## src/rtl/mispredict_arb.sv

```systemverilog
// Mispredict arbiter: picks the oldest resolving-unit report by ROB age and
// holds it as a level to recovery_ctrl until recovery completes.
module mispredict_arb #(
  parameter int NUM_REQ      = 2,
  parameter int ROB_W        = 4,
  parameter int DONE_TIMEOUT = 64
) (
  input  logic                     clk,
  input  logic                     rst,
  input  logic [ROB_W-1:0]         rob_head_i,
  input  logic [NUM_REQ-1:0]       req_valid_i,
  input  logic [NUM_REQ*ROB_W-1:0] req_tag_i,
  input  logic [NUM_REQ*32-1:0]    req_target_i,
  input  logic                     recover_done_i,
  output logic                     mispredict_o,
  output logic [31:0]              target_pc_o,
  output logic [ROB_W-1:0]         recover_tag_o,
  output logic                     busy_o,
  output logic                     err_o,
  output logic [15:0]              mp_count_o
);

  localparam int CW = $clog2(DONE_TIMEOUT + 1);

  typedef enum logic [1:0] {
    IDLE,
    ACTIVE,
    GAP
  } state_e;

  state_e           state_q, state_d;
  logic [ROB_W-1:0] tag_q, tag_d;
  logic [31:0]      pc_q, pc_d;
  logic             pend_v_q, pend_v_d;
  logic [ROB_W-1:0] pend_tag_q, pend_tag_d;
  logic [31:0]      pend_pc_q, pend_pc_d;
  logic [CW-1:0]    cnt_q, cnt_d;
  logic             err_q, err_d;
  logic [15:0]      count_q, count_d;

  function automatic logic [ROB_W-1:0] age_of(
    input logic [ROB_W-1:0] t,
    input logic [ROB_W-1:0] h
  );
    return t - h;
  endfunction

  logic             req_v;
  logic [ROB_W-1:0] req_tag;
  logic [31:0]      req_pc;
  logic [ROB_W-1:0] req_age;

  // Oldest valid report this cycle; strict compare keeps lowest index on ties
  always_comb begin
    req_v   = 1'b0;
    req_tag = '0;
    req_pc  = '0;
    req_age = '0;
    for (int k = 0; k < NUM_REQ; k++) begin
      if (req_valid_i[k] &&
          (!req_v ||
           age_of(req_tag_i[k*ROB_W +: ROB_W], rob_head_i) < req_age)) begin
        req_v   = 1'b1;
        req_tag = req_tag_i[k*ROB_W +: ROB_W];
        req_pc  = req_target_i[k*32 +: 32];
        req_age = age_of(req_tag_i[k*ROB_W +: ROB_W], rob_head_i);
      end
    end
  end

  logic [ROB_W-1:0] pend_age;
  logic [ROB_W-1:0] held_age;
  logic             pend_wins;
  logic             cand_v;
  logic [ROB_W-1:0] cand_tag;
  logic [31:0]      cand_pc;
  logic             to_pend;
  logic [CW-1:0]    cnt_inc;

  always_comb begin
    pend_age  = age_of(pend_tag_q, rob_head_i);
    held_age  = age_of(tag_q, rob_head_i);
    pend_wins = pend_v_q && (!req_v || pend_age < req_age);
    cand_v    = req_v || pend_v_q;
    cand_tag  = pend_wins ? pend_tag_q : req_tag;
    cand_pc   = pend_wins ? pend_pc_q : req_pc;
    to_pend   = req_v && (req_age < held_age) &&
                (!pend_v_q || !(pend_age < req_age));
    cnt_inc   = cnt_q + CW'(1);
  end

  always_comb begin
    state_d    = state_q;
    tag_d      = tag_q;
    pc_d       = pc_q;
    pend_v_d   = pend_v_q;
    pend_tag_d = pend_tag_q;
    pend_pc_d  = pend_pc_q;
    cnt_d      = cnt_q;
    err_d      = err_q;
    count_d    = count_q;
    unique case (state_q)
      IDLE, GAP: begin
        cnt_d    = '0;
        pend_v_d = 1'b0;
        if (cand_v) begin
          state_d = ACTIVE;
          tag_d   = cand_tag;
          pc_d    = cand_pc;
          count_d = (count_q == 16'hFFFF) ? count_q : count_q + 16'd1;
        end else begin
          state_d = IDLE;
        end
      end
      ACTIVE: begin
        cnt_d = cnt_inc;
        if (recover_done_i) begin
          state_d = GAP;
          cnt_d   = '0;
        end else if (cnt_inc == CW'(DONE_TIMEOUT)) begin
          state_d = GAP;
          cnt_d   = '0;
          err_d   = 1'b1;
        end
        // Older reports survive the flush; the timeout path freezes pending
        if (to_pend && (recover_done_i || cnt_inc != CW'(DONE_TIMEOUT))) begin
          pend_v_d   = 1'b1;
          pend_tag_d = req_tag;
          pend_pc_d  = req_pc;
        end
      end
      default: state_d = IDLE;
    endcase
  end

  always_ff @(posedge clk) begin
    if (rst) begin
      state_q    <= IDLE;
      tag_q      <= '0;
      pc_q       <= '0;
      pend_v_q   <= 1'b0;
      pend_tag_q <= '0;
      pend_pc_q  <= '0;
      cnt_q      <= '0;
      err_q      <= 1'b0;
      count_q    <= '0;
    end else begin
      state_q    <= state_d;
      tag_q      <= tag_d;
      pc_q       <= pc_d;
      pend_v_q   <= pend_v_d;
      pend_tag_q <= pend_tag_d;
      pend_pc_q  <= pend_pc_d;
      cnt_q      <= cnt_d;
      err_q      <= err_d;
      count_q    <= count_d;
    end
  end

  assign mispredict_o  = (state_q == ACTIVE);
  assign busy_o        = (state_q != IDLE);
  assign target_pc_o   = pc_q;
  assign recover_tag_o = tag_q;
  assign err_o         = err_q;
  assign mp_count_o    = count_q;

endmodule
```

## config.mk

```make
export PLATFORM = asap7
export DESIGN_NAME = mispredict_arb
export DESIGN_NICKNAME = d
export VERILOG_FILES = /design/src/rtl/mispredict_arb.sv
export SDC_FILE = /design/constraint.sdc
export NUM_CORES = 1
export LEC_CHECK = 0
export ABC_AREA = 0
export BUFFER_PORTS_ARGS = -buffer_cell BUFx2_ASAP7_75t_R
export CORE_ASPECT_RATIO = 0.75
export CORE_MARGIN = 2
export CORE_UTILIZATION = 48
export CORNER = BC
export DETAILED_ROUTE_END_ITERATION = 8
export PLACE_DENSITY = 0.75
export SYNTH_ARGS = -nofsm -noshare
export SYNTH_HDL_FRONTEND = slang
export SYNTH_SLANG_ARGS = --single-unit
```

## constraint.sdc

```tcl
# times in ps, capacitances in fF
create_clock -name clk -period 385 [get_ports clk]
set_input_delay 38.5 -clock clk [delete_from_list [all_inputs] [get_ports clk]]
set_output_delay 38.5 -clock clk [all_outputs]
set_load 5 [all_outputs]
```

==> metrics.txt, run 1 <==
# DRC=0; synthesized cell area=approximately 90 um^2; Sequential Power Share=between 30% and 40%; ant diodes=0; worst-skew pair later-pin latency=just over 50 ps; M2 GRT Util=20.5%; Num CTS Buffers=9; Max Slew Vio Count=0; H-tree Lvls=3; YS warnings=1; fmax=2.80 GHz; final WL=about 2300 um; largest net degree at the start of global routing=roughly 50; vias per inst=~7.7; Die Span X=between 15 and 20 um; Slew headroom=just over 60%; Most used DFF post-synth=DFFHQNx1; hold crit path type=in -> reg; total setup buffers inserted after CTS=0; via count=slightly below 8000; fin crit period=~360 ps; Worst Setup Start Kind=input pin; Crit path max-delay family=compound AO/OA/AOI/OAI gates; WL per Instance=approximately 2.3 um; arrival time at the worst endpoint=slightly above 400 ps; vias in the first global route=roughly 6800; CTS Root Cell=BUFx4; Final Skew=approximately 4.2 ps; run status=complete, no violations; DP Area=approximately 100 um^2; Sw Share=between 30% and 40%; CP peak stage delay=approximately 36 ps; Worst EP required=roughly 430 ps; Final Hold Vio Count=0; Switch Pwr=0.000467 W; Total Routing Usage GR=~8.5%; port bufs=~140; distinct cell type count after synthesis=39; CTS tree=built; die height=~16 um; Leak=71.0 nW; FF+latch count, synth=99; WHS=roughly 11 ps; Max Buffers Root-to-Sink=2; Post-CTS Hold Buffers=0; Max Cap Violations=0; M3 usage=15.5%; syn_area_per_cell=about 0.12 um^2; core box area=around 180 um^2; drt first pass iters=4; Slew @ Worst Pin=around 120 ps; post_cts resized=0; Tot Pwr=~0.0013 W; clock-pin slew on the worst setup and hold paths=~22 ps; asr flop ratio synth=0%; GRT Max-Usage Layer=M2; wire length on M3=1030 um; M2 WL=about 910 um; worst setup margin=27.6 ps; GR Util M4=under 10%; routed wl M4=between 300 and 400 um; IO Count=around 140; DRT antenna net count=0; fin crit share=roughly 93%; first-pass GRT wire length=3630 um; Setup crit end kind=register; Starting Density=between 40% and 50%; Overflow after GRT=0; Initial DRC Count=between 200 and 250; clock power share=between 10% and 20%; post-DP HPWL=around 1700 um; P_int=between 0.0008 and 0.0009 W; peak supply drop=about 5400 uV; Synth-to-Final Area Change=16.7%; unrepaired setup endpoints after global routing=false; Mapped Nets=between 800 and 900; critical-path cell list=BUFx2 -> INVx2 -> NAND2x2 -> FAx1 -> FAx1 -> XOR2x2 -> XNOR2x2 -> OR2x2 -> OA21x2 -> AO221x1 -> AO221x1 -> AO222x2 -> OR3x1 -> BUFx6f -> OR3x1 -> OA211x2; sequential share of the synthesized area=31.5%; CP max FO=10; GPL Wtd Cong=about 0.54; combinational fraction of design power=around 44%; Synth Instances=roughly 790; clock sink count=99; # rows=43; final core utilization=roughly three fifths; cell area after layout=about 110 um^2; crit path buf inv count=3; CP max stage cell=OR3x1; dpl ws=-27.4 ps; Setup Crit Path Kind=in -> reg; layout cell share with drive strength beyond 1=a little over two fifths; fin nets=1014; setup violators final=0; P per Cell Area=around 12000 mW/mm^2; die area=~320 um^2
## worst paths after layout
check                                            startpoint                            to  slack (ps)  depth (start not counted)
worst max-delay path                           req_tag_i[4]  target_pc_o[22]$_SDFFE_PP0P_          28                         16
worst min-delay path                                    rst       state_q[0]$_SDFFE_PP0P_          11                          2
worst max register to register   pend_tag_q[0]$_SDFFE_PP0P_  target_pc_o[22]$_SDFFE_PP0P_          43                         14
worst min register to register  mp_count_o[15]$_SDFFE_PP0P_   mp_count_o[15]$_SDFFE_PP0P_          40                          1
## power by group through the flow
stage                     Sequential, W  Clock (W)  Combinational, W
after global placement         0.000496          0          0.000576
after global routing           0.000483   0.000275          0.000604
after detailed placement       0.000497          0          0.000578
after floorplan                0.000494          0          0.000478
final                          0.000481   0.000264          0.000581
after CTS                      0.000481   0.000265          0.000580
## state kept, by name, summed over array words and instances (netlist names)
register	cells
err_o	1
pend_tag_q	4
state_q	2
pend_v_q	1
recover_tag_o	4
pend_pc_q	32
mp_count_o	16
target_pc_o	32
cnt_q	7
## kinds of logic (layout without fill, tap and decap cells)
family | after synthesis | in the layout | share of synthesized area [%]
xor gates and xnor gates | 17 | 17 | 2.99
AOI/OAI and AO/OA | 215 | 215 | 25.6
DFF | 99 | 99 | 31.5
adders and majority gates | 7 | 7 | 1.56
buffers and inverters | 181 | 325 | 11.4
and+or+nand+nor | 268 | 268 | 26.9
## per-layer routing
metal | up-vias | part of all wire (%)
M7 | - | 0
M2 | 4100 | 39
M3 | 631 | 44
M5 | 0 | 2.1
M4 | 71 | 15
M1 | 3010 | -
M6 | 0 | 0
## layout by cell type (no fill, tap or decap), types with 2 or more instances in the layout
master	instances
OA211x2	79
AO21x1	79
AOI211x1	3
OA21x2	21
DFFHQNx1	99
OR2x2	33
XOR2x2	3
BUFx2	136
FAx1	7
INVx2	4
NAND2x1	29
BUFx4	9
XNOR2x2	13
BUFx6f	12
OR4x1	39
AND2x2	16
OA221x2	2
OR3x1	68
OAI21x1	9
AOI21x1	9
NOR2x1	4
OAI22x1	2
INVx1	114
BUFx3	44
NAND2x2	3
AND4x1	15
AND3x1	55
AO221x1	5
## layout make-up
type / instances / area [um^2]
clock buffer: 13 / 1.78
clock inverter: 3 / 0.496
fill: 1020 / 77.4
inverter: 118 / 5.22
multi-input combinational: 507 / 52.6
sequential: 99 / 28.9
tap: 86 / 2.51
timing repair buffer: 191 / 15.4
## Yosys cell counts (2+ instances only)
cell | number | area [um^2]
BUFx3 | 6 | 0.525
OA221x2 | 2 | 0.467
INVx1 | 116 | 5.07
OAI21x1 | 9 | 1.05
OR3x1 | 68 | 5.95
BUFx2 | 51 | 3.72
XNOR2x2 | 13 | 2.08
OAI22x1 | 2 | 0.292
AND2x2 | 17 | 1.49
AO221x1 | 5 | 0.729
AND3x1 | 55 | 4.81
DFFHQNx1 | 99 | 28.9
NAND2x1 | 31 | 2.71
NOR2x1 | 4 | 0.350
OA211x2 | 79 | 9.21
AND4x1 | 16 | 1.63
AOI21x1 | 9 | 1.05
XOR2x2 | 3 | 0.481
OR2x2 | 33 | 2.89
AOI211x1 | 3 | 0.525
OR4x1 | 39 | 3.98
AO21x1 | 79 | 6.91
BUFx4f | 2 | 0.233
NOR3x1 | 2 | 0.321
FAx1 | 7 | 1.43
BUFx12f | 2 | 0.525
INVx2 | 2 | 0.117
OA21x2 | 21 | 2.14
BUFx6f | 2 | 0.292
## stage by stage
stage / setup TNS (ps) / std cells
2_1_floorplan: -616 / 787
3_3_place_gp: -1247 / 1001
3_5_place_dp: -1340 / 1001
4_1_cts: 0 / 1017
5_1_grt: 0 / 1017
6_report: 0 / 1017
Power figures use the tool's default switching activity.
==> run 2: changes to the inputs <==
--- a/config.mk
+++ b/config.mk
@@ -9,10 +9,10 @@
 export BUFFER_PORTS_ARGS = -buffer_cell BUFx2_ASAP7_75t_R
 export CORE_ASPECT_RATIO = 0.75
 export CORE_MARGIN = 2
-export CORE_UTILIZATION = 48
+export CORE_UTILIZATION = 51
 export CORNER = BC
 export DETAILED_ROUTE_END_ITERATION = 8
-export PLACE_DENSITY = 0.75
+export PLACE_DENSITY = 0.79
 export SYNTH_ARGS = -nofsm -noshare
 export SYNTH_HDL_FRONTEND = slang
 export SYNTH_SLANG_ARGS = --single-unit
==> run 2 against run 1 <==
  * Utilization increased by 2.5 points
  * Critical path type unchanged
  * Flip-flop and latch count unchanged
  * Critical path depth increased by 1
==> metrics.txt, run 2 (synthesized netlist as in run 1, its figures left out) <==
Initial DRC Count=174 (-21%); DRT antenna net count=0 (unchanged); Total Routing Usage GR=8.48% (-0.018 points); first-pass GRT wire length=3440 um (-5.2%); vias in the first global route=6612 (-2.5%); # rows=42 (-2.3%); R2R Setup Slk=50 ps (+7 ps); Max Buffers Root-to-Sink=2 (unchanged); final WL=2230 um (-5.2%); P per Cell Area=12000 mW/mm^2 (-3.5%); largest net degree at the start of global routing=62 (+27%); M2 WL=895 um (-1.6%); DP Area=104 um^2 (-0.64%); Post-CTS Hold Buffers=0 (unchanged); r2r worst-path depth=14 (unchanged); Synth-to-Final Area Change=15.3%; WL per Instance=2.21 um (-4.5%); commonest non-fill, non-tap cells in the layout=136 x BUFx2, 114 x INVx1, 99 x DFFHQNx1; die area=304 um^2 (-4.6%); clock sink count=99 (unchanged); Worst Setup EP=pend_tag_q[2]$_SDFFE_PP0P_; Final Hold Vio Count=0 (unchanged); CTS Root Cell=BUFx4; hold crit path type=in -> reg; Leak=69.6 nW (-1.9%); Num CTS Buffers=9 (unchanged); IO Count=136 (unchanged); core box area=175 um^2 (-5.3%); H-tree Lvls=3 (unchanged); # DRC=0 (unchanged); setup TNS=0 ps (unchanged); most common cell after layout, fill and taps aside=BUFx2; arrival time at the worst endpoint=399 ps (-7 ps); run status=complete, no violations; Crit. Startpoint=req_tag_i[4]; dpl ws=-19.0 ps (+8.40 ps); die height=15.6 um (-2.2%); via count=7777 (-0.45%); CTS tree=built; CP max FO=26 (+16); Slew @ Worst Pin=153 ps (+28.9 ps); Tot Pwr=0.00126 W (-4.6%); Crit path max-delay family=compound AO/OA/AOI/OAI gates; Worst EP required=433 ps (about the same); Setup crit end kind=register; clock-pin slew on the worst setup and hold paths=23 ps (about the same); Worst Setup Start Kind=input pin; CP peak stage delay=37 ps (about the same); Slew headroom=52.2% (-9.0 points); Overflow after GRT=0 (unchanged); Setup Crit Path Kind=in -> reg; wire length on M3=957 um (-7.1%); Starting Density=52.5% (+2.8 points); peak supply drop=4480 uV (-17%); layout cell share with drive strength beyond 1=41.3% (-0.38 points); reg2reg end=target_pc_o[25]$_SDFFE_PP0P_; worst setup margin=33.6 ps (+6.03 ps); Reg2Reg Launch Point=pend_tag_q[0]$_SDFFE_PP0P_; Max Cap Violations=0 (unchanged); routed wl M4=293 um (-18%); total setup buffers inserted after CTS=0 (unchanged); ant diodes=0 (unchanged); worst-skew pair later-pin latency=51 ps (about the same); fin nets=1009 (-0.49%); fin crit share=91.3% (-1.6 points); post_cts resized=0 (unchanged); Final Skew=3.93 ps (-0.229 ps); critical-path cell list=BUFx2 -> INVx2 -> NAND2x2 -> FAx1 -> BUFx3 -> INVx1 -> AO221x1 -> AO21x1 -> AO221x1 -> BUFx3 -> AO21x1 -> AND4x1 -> OR3x1 -> AO32x1 -> BUFx6f -> AND2x2 -> OA221x2; drt first pass iters=4 (unchanged); crit path buf inv count=6 (+3); GPL Wtd Cong=0.563 (+4.1%); Max Slew Vio Count=0 (unchanged); post-DP HPWL=1620 um (-5.7%); vias per inst=7.71 (+0.34%); Die Span X=19.5 um (-2.4%); fin crit period=351 ps (-6.03 ps); fmax=2.85 GHz (+1.7%); setup violators final=0 (unchanged); WHS=9.67 ps (-1.39 ps); port bufs=135 (unchanged); unrepaired setup endpoints after global routing=false; cell area after layout=106 um^2 (-1.2%); CP max stage cell=FAx1; Hold Startpoint=rst; Crit path depth=17 (+1)
## run 2: routing by layer
| metal | share of wire, % | track usage (%) |
|---|---|---|
| M2 | 40 | 21.4 |
| M3 | 43 | 14.9 |
| M4 | 13 | 3.01 |
| M5 | 3.5 | 2.03 |
| M6 | 0 | 0 |
| M7 | 0 | 0 |
## run 2: final cells by class
cell class	count	area, um^2
multi-input combinational	507	52.6
clock inverter	5	0.685
timing repair buffer	186	14.8
inverter	118	5.22
sequential	99	28.9
tap	84	2.45
clock buffer	10	0.991
fill	975	68.8
## run 2: worst min path at each step
stage | to | slack [ps] | cells after the start
finish | cnt_q[4]$_SDFFE_PP0P_ | 10 | 2
detailed placement | mp_count_o[15]$_SDFFE_PP0P_ | 39 | 1
global placement | mp_count_o[15]$_SDFFE_PP0P_ | 39 | 1
CTS | cnt_q[4]$_SDFFE_PP0P_ | 7 | 2
floorplan | mp_count_o[15]$_SDFFE_PP0P_ | 37 | 1
global route | mp_count_o[15]$_SDFFE_PP0P_ | 7 | 2
## run 2: stage by stage
step / std cells / util [%]
after floorplan: 787 / -
after global placement: 994 / 59.6
after detailed placement: 994 / 59.6
after CTS: 1009 / 60.6
after global routing: 1009 / 60.6
final: 1009 / 60.6
## run 2: where the power goes
group	internal, W	switching, W
clock network	0.0000696	0.000140
registers	0.000461	0.0000193
logic	0.000272	0.000302
